File: src/rtl/ula_pkg.sv
// ula_pkg: shared definitions for the multi-cycle ALU.
//   - 5-bit opcode constants (same encoding as the former combinational ALU)
//   - FSM state type for the top-level controller
//   - is_iterativa(): tells whether an opcode uses the shift/subtract datapath
package ula_pkg;

  localparam logic [4:0] soma          = 5'b00000;
  localparam logic [4:0] subtracao     = 5'b00001;
  localparam logic [4:0] multiplicacao = 5'b00010;
  localparam logic [4:0] divisao       = 5'b00011;
  localparam logic [4:0] restoDivisao  = 5'b00100;
  localparam logic [4:0] OPor          = 5'b00101;
  localparam logic [4:0] OPand         = 5'b00110;
  localparam logic [4:0] OPnot         = 5'b00111;
  localparam logic [4:0] OPxor         = 5'b01000;
  localparam logic [4:0] OPnor         = 5'b01001;
  localparam logic [4:0] OPnand        = 5'b01010;
  localparam logic [4:0] OPxnor        = 5'b01011;
  localparam logic [4:0] maior         = 5'b01110;
  localparam logic [4:0] seguidor      = 5'b11111;

  // Explicit encodings so the debug state output is stable across tools.
  typedef enum logic [1:0] {
    OCIOSO = 2'd0,
    CALC   = 2'd1,
    FIM    = 2'd2
  } estado_t;

  function automatic logic is_iterativa(input logic [4:0] op);
    return (op == multiplicacao) || (op == divisao) || (op == restoDivisao);
  endfunction

endpackage

File: src/rtl/ula_muldiv_iter.sv
// ula_muldiv_iter: iterative unsigned multiply / restoring divide datapath.
// One partial product (mul) or one quotient bit (div) per clock edge.
//   clock, reset : rising-edge clock, synchronous active-high reset
//   start        : load operands and clear the counter (a, b, modo sampled)
//   modo         : 0 = multiply, 1 = divide
//   a, b         : operands (mul: a*b ; div: a / b)
//   hi, lo       : result of the step taken at the coming edge;
//                  meaningful when done=1 (mul: product high/low,
//                  div: remainder/quotient)
//   done         : the coming edge performs the final (WIDTH-th) step
module ula_muldiv_iter #(
  parameter int WIDTH = 32,
  parameter int CNT_W = $clog2(WIDTH) + 1
) (
  input  logic             clock,
  input  logic             reset,
  input  logic             start,
  input  logic             modo,
  input  logic [WIDTH-1:0] a,
  input  logic [WIDTH-1:0] b,
  output logic [WIDTH-1:0] hi,
  output logic [WIDTH-1:0] lo,
  output logic             done
);

  logic             busy_q;
  logic             modo_q;
  logic [CNT_W-1:0] cnt_q;
  // Multiplicand (mul) or divisor (div): the value added/subtracted each step.
  logic [WIDTH-1:0] oper_q;
  // hi_q/lo_q: running product {hi,lo} for mul, {remainder, dividend->quotient} for div.
  logic [WIDTH-1:0] hi_q;
  logic [WIDTH-1:0] lo_q;

  logic [WIDTH-1:0] hi_step;
  logic [WIDTH-1:0] lo_step;
  logic [WIDTH:0]   soma_w;
  logic [WIDTH:0]   desloc_w;
  logic [WIDTH:0]   dif_w;

  always_comb begin
    // Shift-add: add multiplicand when the current multiplier LSB is 1,
    // then shift the whole {carry, hi, lo} right by one.
    soma_w   = {1'b0, hi_q} + (lo_q[0] ? {1'b0, oper_q} : '0);
    // Restoring step: bring in the next dividend bit and try to subtract.
    desloc_w = {hi_q, lo_q[WIDTH-1]};
    dif_w    = desloc_w - {1'b0, oper_q};
    if (!modo_q) begin
      hi_step = soma_w[WIDTH:1];
      lo_step = {soma_w[0], lo_q[WIDTH-1:1]};
    end else if (!dif_w[WIDTH]) begin
      // No borrow: subtraction fits, quotient bit is 1.
      hi_step = dif_w[WIDTH-1:0];
      lo_step = {lo_q[WIDTH-2:0], 1'b1};
    end else begin
      hi_step = desloc_w[WIDTH-1:0];
      lo_step = {lo_q[WIDTH-2:0], 1'b0};
    end
  end

  assign hi   = hi_step;
  assign lo   = lo_step;
  assign done = busy_q && (cnt_q == CNT_W'(WIDTH - 1));

  always_ff @(posedge clock) begin
    if (reset) begin
      busy_q <= 1'b0;
      modo_q <= 1'b0;
      cnt_q  <= '0;
      oper_q <= '0;
      hi_q   <= '0;
      lo_q   <= '0;
    end else if (start) begin
      busy_q <= 1'b1;
      modo_q <= modo;
      cnt_q  <= '0;
      oper_q <= modo ? b : a;
      hi_q   <= '0;
      lo_q   <= modo ? a : b;
    end else if (busy_q) begin
      hi_q  <= hi_step;
      lo_q  <= lo_step;
      cnt_q <= cnt_q + CNT_W'(1);
      if (done) begin
        busy_q <= 1'b0;
      end
    end
  end

endmodule

File: src/rtl/ula_multiciclo.sv
// ula_multiciclo: multi-cycle ALU with architectural HI/LO registers.
//   clock, reset        : rising-edge clock, synchronous active-high reset
//   inicio, ulaOP       : start strobe and opcode (accepted while ocupado=0)
//   RS, RT              : operands, sampled with inicio
//   saidaULA            : result register
//   saidaHI, saidaLO    : HI/LO registers (written by mul/div/rem only)
//   ocupado             : iterative operation in progress
//   pronto              : one-cycle pulse, result valid this cycle
//   divZero             : last accepted op was div/rem with RT=0
//   estado              : current FSM state (debug visibility)
// Handshake: an op is accepted on a rising edge where inicio=1 and ocupado=0;
// its result is presented in the cycle where pronto=1. inicio while ocupado=1
// is dropped, not queued.
module ula_multiciclo
  import ula_pkg::*;
#(
  parameter int WIDTH = 32,
  parameter int CNT_W = $clog2(WIDTH) + 1
) (
  input  logic             clock,
  input  logic             reset,
  input  logic             inicio,
  input  logic [4:0]       ulaOP,
  input  logic [WIDTH-1:0] RS,
  input  logic [WIDTH-1:0] RT,
  output logic [WIDTH-1:0] saidaULA,
  output logic [WIDTH-1:0] saidaHI,
  output logic [WIDTH-1:0] saidaLO,
  output logic             ocupado,
  output logic             pronto,
  output logic             divZero,
  output logic [1:0]       estado
);

  estado_t          estado_q, estado_d;
  logic [WIDTH-1:0] ula_q, ula_d;
  logic [WIDTH-1:0] hi_q, hi_d;
  logic [WIDTH-1:0] lo_q, lo_d;
  logic             pronto_q, pronto_d;
  logic             dz_q, dz_d;
  logic [4:0]       op_q, op_d;

  logic             iter_start;
  logic             iter_done;
  logic [WIDTH-1:0] iter_hi;
  logic [WIDTH-1:0] iter_lo;
  logic [WIDTH-1:0] alu_res;
  logic             eh_div;

  assign eh_div = (ulaOP == divisao) || (ulaOP == restoDivisao);

  // Single-cycle operations.
  always_comb begin
    alu_res = '0;
    case (ulaOP)
      soma:      alu_res = RS + RT;
      subtracao: alu_res = RS - RT;
      OPor:      alu_res = RS | RT;
      OPand:     alu_res = RS & RT;
      OPnot:     alu_res = ~RS;
      OPxor:     alu_res = RS ^ RT;
      OPnor:     alu_res = ~(RS | RT);
      OPnand:    alu_res = ~(RS & RT);
      OPxnor:    alu_res = ~(RS ^ RT);
      maior:     alu_res = {{(WIDTH-1){1'b0}}, (RS > RT)};
      seguidor:  alu_res = RT;
      default:   alu_res = '0;
    endcase
  end

  always_comb begin
    estado_d   = estado_q;
    ula_d      = ula_q;
    hi_d       = hi_q;
    lo_d       = lo_q;
    pronto_d   = 1'b0;
    dz_d       = dz_q;
    op_d       = op_q;
    iter_start = 1'b0;
    case (estado_q)
      CALC: begin
        if (iter_done) begin
          ula_d    = (op_q == restoDivisao) ? iter_hi : iter_lo;
          hi_d     = iter_hi;
          lo_d     = iter_lo;
          pronto_d = 1'b1;
          estado_d = FIM;
        end
      end
      default: begin
        // OCIOSO and FIM behave identically: FIM just carries the pronto pulse.
        estado_d = OCIOSO;
        if (inicio) begin
          dz_d = 1'b0;
          op_d = ulaOP;
          if (is_iterativa(ulaOP) && !(eh_div && (RT == '0))) begin
            iter_start = 1'b1;
            estado_d   = CALC;
          end else if (eh_div) begin
            // Division by zero completes immediately with a defined result.
            lo_d     = '1;
            hi_d     = RS;
            ula_d    = (ulaOP == divisao) ? '1 : RS;
            dz_d     = 1'b1;
            pronto_d = 1'b1;
          end else begin
            ula_d    = alu_res;
            pronto_d = 1'b1;
          end
        end
      end
    endcase
  end

  always_ff @(posedge clock) begin
    if (reset) begin
      estado_q <= OCIOSO;
      ula_q    <= '0;
      hi_q     <= '0;
      lo_q     <= '0;
      pronto_q <= 1'b0;
      dz_q     <= 1'b0;
      op_q     <= '0;
    end else begin
      estado_q <= estado_d;
      ula_q    <= ula_d;
      hi_q     <= hi_d;
      lo_q     <= lo_d;
      pronto_q <= pronto_d;
      dz_q     <= dz_d;
      op_q     <= op_d;
    end
  end

  ula_muldiv_iter #(
    .WIDTH (WIDTH),
    .CNT_W (CNT_W)
  ) u_iter (
    .clock (clock),
    .reset (reset),
    .start (iter_start),
    .modo  (ulaOP != multiplicacao),
    .a     (RS),
    .b     (RT),
    .hi    (iter_hi),
    .lo    (iter_lo),
    .done  (iter_done)
  );

  assign saidaULA = ula_q;
  assign saidaHI  = hi_q;
  assign saidaLO  = lo_q;
  assign ocupado  = (estado_q == CALC);
  assign pronto   = pronto_q;
  assign divZero  = dz_q;
  assign estado   = estado_q;

endmodule

File: config.mk
export PLATFORM = ihp-sg13g2
export DESIGN_NAME = ula_multiciclo
export DESIGN_NICKNAME = d
export VERILOG_FILES = /design/src/rtl/ula_pkg.sv /design/src/rtl/ula_muldiv_iter.sv /design/src/rtl/ula_multiciclo.sv
export SDC_FILE = /design/constraint.sdc
export NUM_CORES = 1
export LEC_CHECK = 0
export BUFFER_PORTS_ARGS = -buffer_cell sg13g2_buf_2
export CELL_PAD_IN_SITES_DETAIL_PLACEMENT = 1
export CELL_PAD_IN_SITES_GLOBAL_PLACEMENT = 2
export CORE_MARGIN = 35
export CORE_UTILIZATION = 39
export CTS_BUF_LIST = sg13g2_buf_8
export DETAILED_ROUTE_END_ITERATION = 10
export GPL_ROUTABILITY_DRIVEN = 0
export PLACE_DENSITY = 0.91
export RECOVER_POWER = 25
export SLEW_MARGIN = 5
export SYNTH_ARGS = -nofsm -noshare
export SYNTH_HDL_FRONTEND = slang
export SYNTH_SLANG_ARGS = --single-unit
File: constraint.sdc
create_clock -name clock -period 3 [get_ports clock]
set_input_delay 0.15 -clock clock [delete_from_list [all_inputs] [get_ports clock]]
set_output_delay 0.15 -clock clock [all_outputs]
set_load 0.05 [all_outputs]
Word-level counts from Yosys, hierarchy flattened
Index checks and enable logic that the tools add are counted.
{"block": "totals", "wordCells": 105, "reg_bits": 209, "in_bits": 72, "out_inout_bits": 101}
{"block": "op_classes", "n_reduce_logical": 16, "n_addsub": 5, "n_bitwise": 8, "n_eq_ne": 19, "n_lt_le_gt_ge": 1, "muxes": 43}
{"op": "$mux W32", "n": 25}
{"op": "$pmux W32 S11", "n": 1}
{"op": "$not A32 Y32", "n": 4}
{"op": "$add A32 B33 Y33", "n": 1}
{"op": "$sub A33 B32 Y33", "n": 1}
{"op": "$add A32 B32 Y32", "n": 1}
{"op": "$and A32 B32 Y32", "n": 1}
{"op": "$gt A32 B32 Y1", "n": 1}
{"op": "$logic_not A32 Y1", "n": 1}
{"op": "$or A32 B32 Y32", "n": 1}
{"op": "$sub A32 B32 Y32", "n": 1}
{"op": "$xor A32 B32 Y32", "n": 1}
{"op": "$eq A5 B3 Y1 const B", "n": 5}
{"op": "$eq A5 B4 Y1 const B", "n": 5}
{"op": "$mux W1", "n": 15}
{"op": "$eq A5 B2 Y1 const B", "n": 2}
{"op": "$add A6 B1 Y6 const B", "n": 1}
{"op": "$eq A6 B5 Y1 const B", "n": 1}
{"op": "$reduce_bool A2 Y1", "n": 3}
{"op": "$eq A5 B1 Y1 const B", "n": 1}
{"op": "$eq A5 B5 Y1 const B", "n": 1}
{"op": "$logic_not A5 Y1", "n": 1}
{"op": "$ne A5 B2 Y1 const B", "n": 1}
{"op": "$mux W2", "n": 2}
{"op": "11 further kinds", "n": 15}

Depth between registers and ports, before layout
Gate-level depths: netlist of run 1.
{"block": "logic_depth", "word_depth": 9, "ltp_mapped": 23, "mapped_depth_nobuf": 15}

Hierarchy
Synthesis of run 1 repeated with hierarchy kept, for this count alone.
{"block": "unflattened", "hier_cells": 3489, "area_unflattened_um2": 41198.7}
{"module": "ula_muldiv_iter", "instances": 1, "cells_per_inst": 1716, "seq_area_each_um2": 5094.8, "area_per_inst_um2": 20850.0}
{"module": "ula_multiciclo", "instances": 1, "cells_per_inst": 1773, "seq_area_each_um2": 5143.8, "area_per_inst_um2": 20348.7}

Worst setup path after synthesis of run 1
No wires, ideal clock.
{"block": "synth_timing", "kind": "flip-flop to flip-flop", "from": "register u_iter.hi_q[3]", "to": "register hi_q[28], in the netlist saidaHI[28]", "synth_period_minus_slack_ns": 2.478, "setup_time_ns": 0.138, "required_time_ns": 2.862, "path_stages_with_launch": 23, "t_arrival_ns": 2.340, "path_buffers": 7, "path_slack_ns": 0.522, "cell_sequence": "dfrbpq_1 > buf_16 > nor2b_2 > buf_8 > nor2_1 > a221oi_1 > nand2_2 > a22oi_1 > nand4_1 > buf_4 > a21o_1 > buf_8 > a221oi_1 > buf_4 > o21ai_1 > and3_1 > buf_8 > buf_16 > o21ai_1 > nand4_1 > nor3_2 > nand2_2 > a221oi_1"}
{"block": "synth_via", "elab_chain_len": 5, "elab_cells_between_ends": 6, "cone_classes": "add/sub (2); mux (4)"}
{"item": "start: declaration", "line": "ula_muldiv_iter.sv:32", "source": "logic [WIDTH-1:0] hi_q;"}
{"item": "start signal: assignment", "line": "ula_muldiv_iter.sv:81", "source": "hi_q <= hi_step;"}
{"item": "$sub A33 B32 Y33", "line": "ula_muldiv_iter.sv:47", "source": "dif_w = desloc_w - {1'b0, oper_q};"}
{"item": "$mux W32", "line": "ula_muldiv_iter.sv:51", "source": "end else if (!dif_w[WIDTH]) begin"}
{"item": "$mux W32 (*)", "line": "ula_muldiv_iter.sv:48", "source": "if (!modo_q) begin"}
{"item": "$mux W32 (*)", "line": "ula_multiciclo.sv:82", "source": "if (iter_done) begin"}
{"item": "$mux W32 (*)", "line": "ula_multiciclo.sv:80", "source": "case (estado_q)"}
{"item": "end signal: assignment", "line": "ula_multiciclo.sv:127", "source": "hi_q <= hi_d;"}
{"item": "end: declaration", "line": "ula_multiciclo.sv:37", "source": "logic [WIDTH-1:0] hi_q, hi_d;"}
Every way passes the cells marked *; elsewhere a longest branch is shown, timed or not. The select of a mux whose other input is x is not followed.
A chain may end at the register's enable or synchronous reset.

Worst setup path after layout of run 1
{"block": "layout_timing", "from": "register u_iter.hi_q[2]", "to": "register ula_q[31], in the netlist saidaULA[31]"}
{"block": "layout_via", "elab_chain_len": 6, "elab_cells_between_ends": 7, "cone_classes": "add/sub (2); mux (5)"}
{"item": "$sub A33 B32 Y33", "line": "ula_muldiv_iter.sv:47"}
{"item": "$mux W32", "line": "ula_muldiv_iter.sv:51"}
{"item": "$mux W32 (*)", "line": "ula_muldiv_iter.sv:48"}
{"item": "$mux W32 (*)", "line": "ula_multiciclo.sv:83", "source": "ula_d = (op_q == restoDivisao) ? iter_hi : iter_lo;"}
{"item": "$mux W32 (*)", "line": "ula_multiciclo.sv:82"}
{"item": "$mux W32 (*)", "line": "ula_multiciclo.sv:80"}
{"item": "end signal: assignment", "line": "ula_multiciclo.sv:126", "source": "ula_q <= ula_d;"}
{"item": "end: declaration", "line": "ula_multiciclo.sv:36", "source": "logic [WIDTH-1:0] ula_q, ula_d;"}
Marks and branches as above.

==> impl_metrics.csv, run 1 <==
group,metric,value,unit
status,status,"finished, final reports clean",
floorplan,tap-cell-count,0,
global_route,grt_pass1_vias,25900,
global_route,grt-ovfl-total,0,
logic_synthesis,synthesis.instances,3473,
finish,fillerInstances,8078,
detailed_routing,drc,0,
floorplan,fp.coreArea,0.102,mm^2
critical_path,critPathRequiredTime,3150,ps
critical_path,crit_type,"register to register",
critical_path,path_buf_inv,3,
pwr,leakage,3370,nW
critical_path,slowest_stage,"o21ai_1",
logic_synthesis,synthTopCellsByArea,"dfrbpq_1, a21oi_1, nor2_1",
logic_synthesis,ys_ff_latch,209,
pwr,switching_power,1.88,mW
placed_design,portBuffers,172,
floorplan,die_area,0.154,mm^2
critical_path,cp-start-kind,"register",
critical_path,path_cells,"inv_2 > a22oi_1 > a21o_2 > a21o_1 > a221oi_1 > buf_2 > or3_2 > a221oi_1 > nor4_2 > buf_1 > nand3_1 > a221oi_1 > nor3_1 > nor3_2 > nor2_2 > o21ai_1 > a221oi_1",
timing,final-max-slew-violation-count,0,
critical_path,max_stage_delay,270,ps
critical_path,critPathMaxFanout,8,
finish,final_nets,4011,
finish,final_cells,3940,
detailed_routing,drtIter0Drc,1871,
timing,drv_fanout,0,
logic_synthesis,synth_top_cell_area_share,25.2,%
detailed_routing,routed_wl,137,mm
pwr,power_density,161,mW/mm^2
floorplan,die_h,393,um
clock_network,cts-root-buf,"buf_8",
finish,syn_to_final_growth,8.34,%
critical_path,worstPathArrival,3000,ps
finish,diodes,0,
finish,mostFrequentLayoutCells,"a21oi_1, buf_1, nor2_1",
pwr,clkPwrFrac,22.9,%
placed_design,hpwl,115,mm
critical_path,worst_path_dominant_cell_family,"compound AO/OA/AOI/OAI gates",
detailed_routing,first_pass_iters,5,
timing,rsz0062_at_grt,"true",
floorplan,io-pin-count,173,
detailed_routing,via_count,26100,
pwr,comb_power_share,22.1,%
detailed_routing,ant_nets,0,
logic_synthesis,synth_cell_type_count,41,
global_route,grt_pass1_wl,199,mm
timing,final-hold-violation-count,0,
finish,drive_gt1_share,6.42,%
timing,finalSetupViolCount,0,
timing,timing.final.crit_share,94.9,%
logic_synthesis,ys_seq_area_share,25.2,%
critical_path,cpMostUsedCell,"a221oi_1",
detailed_routing,wire_per_inst,34.8,um
timing,fin_crit,2850,ps
global_route,grt_use_total,11.1,%
timing,achievable-frequency,351,MHz
detailed_routing,via_per_inst,6.62,
finish,seq_area,0.0103,mm^2
pwr,power_frac_seq,55.1,%
critical_path,end_kind,"register",
pwr,vdd_drop_max,6.58,mV
floorplan,rows,84,
finish,multi_input_area,0.0254,mm^2
floorplan,initial_core_util,39.7,%
timing,skew,14.7,ps
timing,hold_ws,109,ps
finish,final_common_cell,"a21oi_1",
clock_network,clkTransAtPathRegs,40,ps
clock_network,cts_hold_repair.buffers,0,
logic_synthesis,syn_area,0.0406,mm^2
clock_network,cts_tree,"built",
timing,max-slew-margin-rel,73.1,%
logic_synthesis,avgSynthCellArea,11.7,um^2
placed_design,place_inst,3867,
clock_network,clock_latency,300,ps
floorplan,fp.dieW,393,um
job,cap_violations,0,
clock_network,h-tree-depth,2,
min_path,hp-class,"input port to register",
global_route,grt_max_degree,9,
clock_network,clock_sinks,209,
logic_synthesis,ys_warn_count,1,
logic_synthesis,synthFlopType,"dfrbpq_1",
pwr,swShare,26.5,%
logic_synthesis,synth_area_leader_cell,"dfrbpq_1",
clock_network,cts_made_buffers,32,
timing,worst_pin_slew,674,ps
clock_network,clockBufferDepth,3,
pwr,internal-power,5.22,mW
global_route,antenna_found_initial,0,
[repair_timing]
| action | 4_1_cts | 5_1_grt |
|---|---|---|
| setup buffers | 0 | 38 |
| endpoints found under the setup margin | 0 | 75 |
| resized for setup | 0 | 60 |
[power by group through the flow]
| stage | logic, mW | clock network [mW] | registers [mW] |
|---|---|---|---|
| global placement | 1.48 | 0 | 3.95 |
| global route | 1.71 | 1.72 | 3.91 |
| detailed placement | 1.50 | 0 | 3.95 |
| CTS | 1.51 | 1.61 | 3.91 |
| floorplan | 1.06 | 0 | 3.97 |
| finish | 1.57 | 1.62 | 3.91 |
[worst min-delay path: stages]
cell	delay, ps
buf_2	100
nand3_1	60
a21oi_1	50
[cells in the mapped netlist (4+ instances only)]
library cell and n:
nor3_1 75, a22oi_1 64, buf_8 35, buf_4 26
and2_1 67, nand3_1 76, nand2b_1 82, buf_2 58
inv_2 6, buf_1 307, mux2_1 24, buf_16 5
or3_1 17, inv_1 158, nand2_1 426, or2_1 32
nor2_1 429, nand3b_1 15, and3_1 13, nor2b_1 66
a21oi_1 528, dfrbpq_1 209, or4_1 12, nand4_1 30
xnor2_1 114, o21ai_1 289, nor4_1 43, xor2_1 49
a21oi_2 4, a21o_1 56, a221oi_1 132, and4_1 7
[layer usage]
layer   wire (um)  GRT usage (%)  share of wire, %  up-vias
Metal4       7120          0.525               5.2       14
Metal2      66800           26.2                49    12500
Metal3      63100           18.5                46      879
Metal5        126              0             0.092        -
Metal1          -              -                 -    12700
[worst paths after layout]
kind | from | end | slack, ps | cells after the start
max | u_iter.hi_q[2] | saidaULA[31] | 150 | 17
min | inicio | op_q[1] | 110 | 3
max reg2reg | u_iter.hi_q[2] | saidaULA[31] | 150 | 17
min reg2reg | saidaULA[20] | saidaULA[20] | 300 | 2
[stage by stage]
stage / cell area [um^2] / worst slack (ps) / utilization (%) / power (mW) / TNS [ps]
2_1_floorplan: 42200 / 522 / - / 5.03 / 0
3_3_place_gp: 42900 / 101 / 41.9 / 5.42 / 0
3_5_place_dp: 42900 / 51.0 / 41.9 / 5.45 / 0
4_1_cts: 43700 / 24.8 / 42.7 / 7.02 / 0
5_1_grt: 44000 / -73.9 / 43.0 / 7.34 / -713
6_report: 44000 / 154 / 43.0 / 7.10 / 0
[cell families (layout without fill, tap and decap cells)]
kind of cell    Yosys count  after routing  synth area share, %
compound gates         1073           1073                 26.6
simple gates           1408           1408                 28.8
other cells               1            209               0.0179
mux                      24             24                 1.07
buf+inv                 595            854                 12.5
flops                   209            209                 25.2
xor+xnor                163            163                 5.82
[registers in the layout (all words and copies together) (netlist names)]
name / flops
u_iter.oper_q: 32
u_iter.lo_q: 32
divZero: 1
u_iter.cnt_q: 6
pronto: 1
u_iter.hi_q: 32
saidaLO: 32
op_q: 5
saidaHI: 32
u_iter.modo_q: 1
estado: 2
saidaULA: 32
u_iter.busy_q: 1
[layout make-up]
| class | instances | area share [%] |
|---|---|---|
| clock buffer | 34 | 1.82 |
| clock inverter | 1 | 0.0247 |
| inverter | 164 | 2.06 |
| multi-input combinational | 2668 | 57.7 |
| sequential | 209 | 23.3 |
| tie | 209 | 3.44 |
| timing repair buffer | 655 | 11.6 |
Power figures use the tool's default switching activity.
==> run 2: changes to the inputs <==
--- a/config.mk
+++ b/config.mk
@@ -5,11 +5,12 @@
 export SDC_FILE = /design/constraint.sdc
 export NUM_CORES = 1
 export LEC_CHECK = 0
+export ABC_AREA = 1
 export BUFFER_PORTS_ARGS = -buffer_cell sg13g2_buf_2
 export CELL_PAD_IN_SITES_DETAIL_PLACEMENT = 1
 export CELL_PAD_IN_SITES_GLOBAL_PLACEMENT = 2
 export CORE_MARGIN = 35
-export CORE_UTILIZATION = 39
+export CORE_UTILIZATION = 38
 export CTS_BUF_LIST = sg13g2_buf_8
 export DETAILED_ROUTE_END_ITERATION = 10
 export GPL_ROUTABILITY_DRIVEN = 0
==> impl_metrics.csv, run 2 <==
group,metric,value,unit
pwr,power,8.26,mW
detailed_routing,routed_wl,182,mm
floorplan,io-pin-count,173,
critical_path,end_kind,"register",
global_route,grt-ovfl-total,0,
timing,achievable-frequency,218,MHz
detailed_routing,via_count,30800,
critical_path,timing.rr.start,"u_iter.hi_q[0]",
critical_path,worstPathArrival,4770,ps
timing,finalSetupViolCount,98,
clock_network,cts_tree,"built",
timing,setup_tns,-139990,ps
pwr,vdd_drop_max,5.35,mV
floorplan,rows,79,
floorplan,die_h,375,um
global_route,grt_pass1_wl,236,mm
min_path,min-delay-start,"ulaOP[3]",
detailed_routing,drtIter0Drc,3209,
status,violations,"negative setup slack",
min_path,hp-class,"input port to register",
finish,final_common_cell,"buf_1",
placed_design,hpwl,112,mm
clock_network,clkTransAtPathRegs,50,ps
critical_path,slowest_stage,"o21ai_1",
timing,setup_ws,-1590,ps
finish,mostFrequentLayoutCells,"buf_1, nand2_1, a21oi_1",
detailed_routing,first_pass_iters,6,
logic_synthesis,ys_seq_area_share,28.9,%
clock_network,cts_made_buffers,33,
detailed_routing,highest_layer,"Metal5",
timing,fin_crit,4590,ps
clock_network,clock_sinks,209,
min_path,hold-path-endpoint,"op_q[3]",
placed_design,place_inst,3748,
detailed_routing,wire_per_inst,40.2,um
floorplan,fp.coreArea,0.0910,mm^2
clock_network,clock_latency,320,ps
critical_path,cp-start-kind,"register",
logic_synthesis,ys_ff_latch,209,
timing,drv_fanout,0,
clock_network,h-tree-depth,2,
global_route,grt_pass1_vias,27700,
timing,skew,29.5,ps
timing,timing.final.crit_share,153,%
timing,worst_pin_slew,483,ps
global_route,grt_use_total,14.8,%
detailed_routing,wl_metal4,33.1,mm
finish,drive_gt1_share,15.9,%
floorplan,initial_core_util,38.9,%
floorplan,fp.dieW,375,um
global_route,antenna_found_initial,3,
detailed_routing,via_per_inst,6.82,
timing,final-hold-violation-count,0,
critical_path,crit_type,"register to register",
critical_path,rr_endpoint,"saidaHI[28]",
logic_synthesis,synthTopCellsByArea,"dfrbpq_1, a21oi_1, nand2_1",
timing,final-max-slew-violation-count,0,
critical_path,r2r_cells,42,
global_route,grt_max_degree,9,
finish,final_nets,4593,
detailed_routing,drc,0,
job,cap_violations,0,
status,status,"complete, but fails checks",
critical_path,max_stage_delay,240,ps
floorplan,die_area,0.141,mm^2
clock_network,clockBufferDepth,3,
min_path,hold-path-cell-count,3,
logic_synthesis,synth_area_leader_cell,"dfrbpq_1",
timing,max-slew-margin-rel,80.7,%
logic_synthesis,synth_top_cell_area_share,28.9,%
logic_synthesis,syn_area,0.0354,mm^2
placed_design,postPlaceCellArea,0.0398,mm^2
detailed_routing,wl_metal3,67.9,mm
logic_synthesis,synthesis.instances,3058,
logic_synthesis,synthFlopType,"dfrbpq_1",
pwr,leakage,2350,nW
critical_path,cpMostUsedCell,"nand2_2",
critical_path,r2r_slack,-1590,ps
logic_synthesis,ys_warn_count,1,
clock_network,cts-root-buf,"buf_8",
pwr,power_density,173,mW/mm^2
detailed_routing,routedLengthmetal2,80.1,mm
placed_design,portBuffers,172,
finish,final_cells,4524,
finish,syn_to_final_growth,35.0,%
finish,diodes,0,
detailed_routing,ant_nets,0,
critical_path,critPathRequiredTime,3180,ps
floorplan,tap-cell-count,0,
critical_path,critPathMaxFanout,4,
timing,rsz0062_at_grt,"true",
finish,finalInstanceArea,0.0478,mm^2
logic_synthesis,ys_top_cells_by_count,"nand2_1, a21oi_1, inv_1",
logic_synthesis,synth.most_common_cell,"nand2_1",
logic_synthesis,avgSynthCellArea,11.6,um^2
logic_synthesis,synth_cell_type_count,37,
clock_network,cts_hold_repair.buffers,0,
==> run 2: cells by family (layout without fill, tap and decap cells) <==
logic type / count (synthesis) / in the layout / share of synthesized area, %
xor+xnor: 36 / 36 / 1.48
other cells: 1 / 209 / 0.0205
buf+inv: 659 / 1917 / 15.4
flops: 209 / 209 / 28.9
simple gates: 1261 / 1261 / 29.5
compound gates: 892 / 892 / 24.7
==> run 2: worst max path at each step <==
stage,start,endpoint,cells past startpoint
after floorplan,u_iter.oper_q[0],saidaULA[9],45
after global placement,u_iter.lo_q[0],saidaHI[28],38
after detailed placement,u_iter.lo_q[0],saidaHI[28],38
after CTS,u_iter.lo_q[0],saidaHI[10],45
after global routing,u_iter.hi_q[0],saidaHI[20],46
final,u_iter.hi_q[0],saidaHI[28],42
==> run 2: through the flow <==
stage	hold slack (ps)	setup WS (ps)	utilization, %
floorplan	274	3.11	-
global placement	284	-579	43.7
detailed placement	288	-762	43.7
CTS	46.5	-533	50.4
global route	57.7	-1720	52.5
finish	95.3	-1590	52.5
==> run 2: repair_timing <==
action / in CTS / in global routing
pin swaps: 49 / 74
setup buffers: 638 / 214
hold endpoints to repair: 0 / 0
endpoints found under the setup margin: 98 / 98
resized for setup: 131 / 225
==> run 2: layout make-up <==
| type | instances | area [um^2] |
|---|---|---|
| fill | 7341 | 43200 |
| timing repair buffer | 1497 | 12300 |
| tie | 209 | 1520 |
| inverter | 382 | 2270 |
| multi-input combinational | 2189 | 20600 |
| clock inverter | 3 | 25.4 |
| sequential | 209 | 10200 |
| clock buffer | 35 | 826 |
==> run 2: metal layers <==
layer | global-route usage (%) | vias to the layer above
Metal2 | 36.4 | 14800
Metal1 | - | 13000
Metal5 | 0.112 | -
Metal4 | 4.48 | 69
Metal3 | 20.2 | 3036
==> run 2: worst max-delay path: cells and delay by family, from the launching register on <==
family	cells	cell delay, ps
AND/OR/NAND/NOR	34	3190
AO/OA/AOI/OAI	4	610
buffers and inverters	4	410
flip-flops	1	230
==> run 2: power breakdown <==
part	total, mW	switching [mW]	internal (mW)
combinational	2.58	1.57	1.00
clock	1.76	0.888	0.867
sequential	3.93	0.0653	3.86
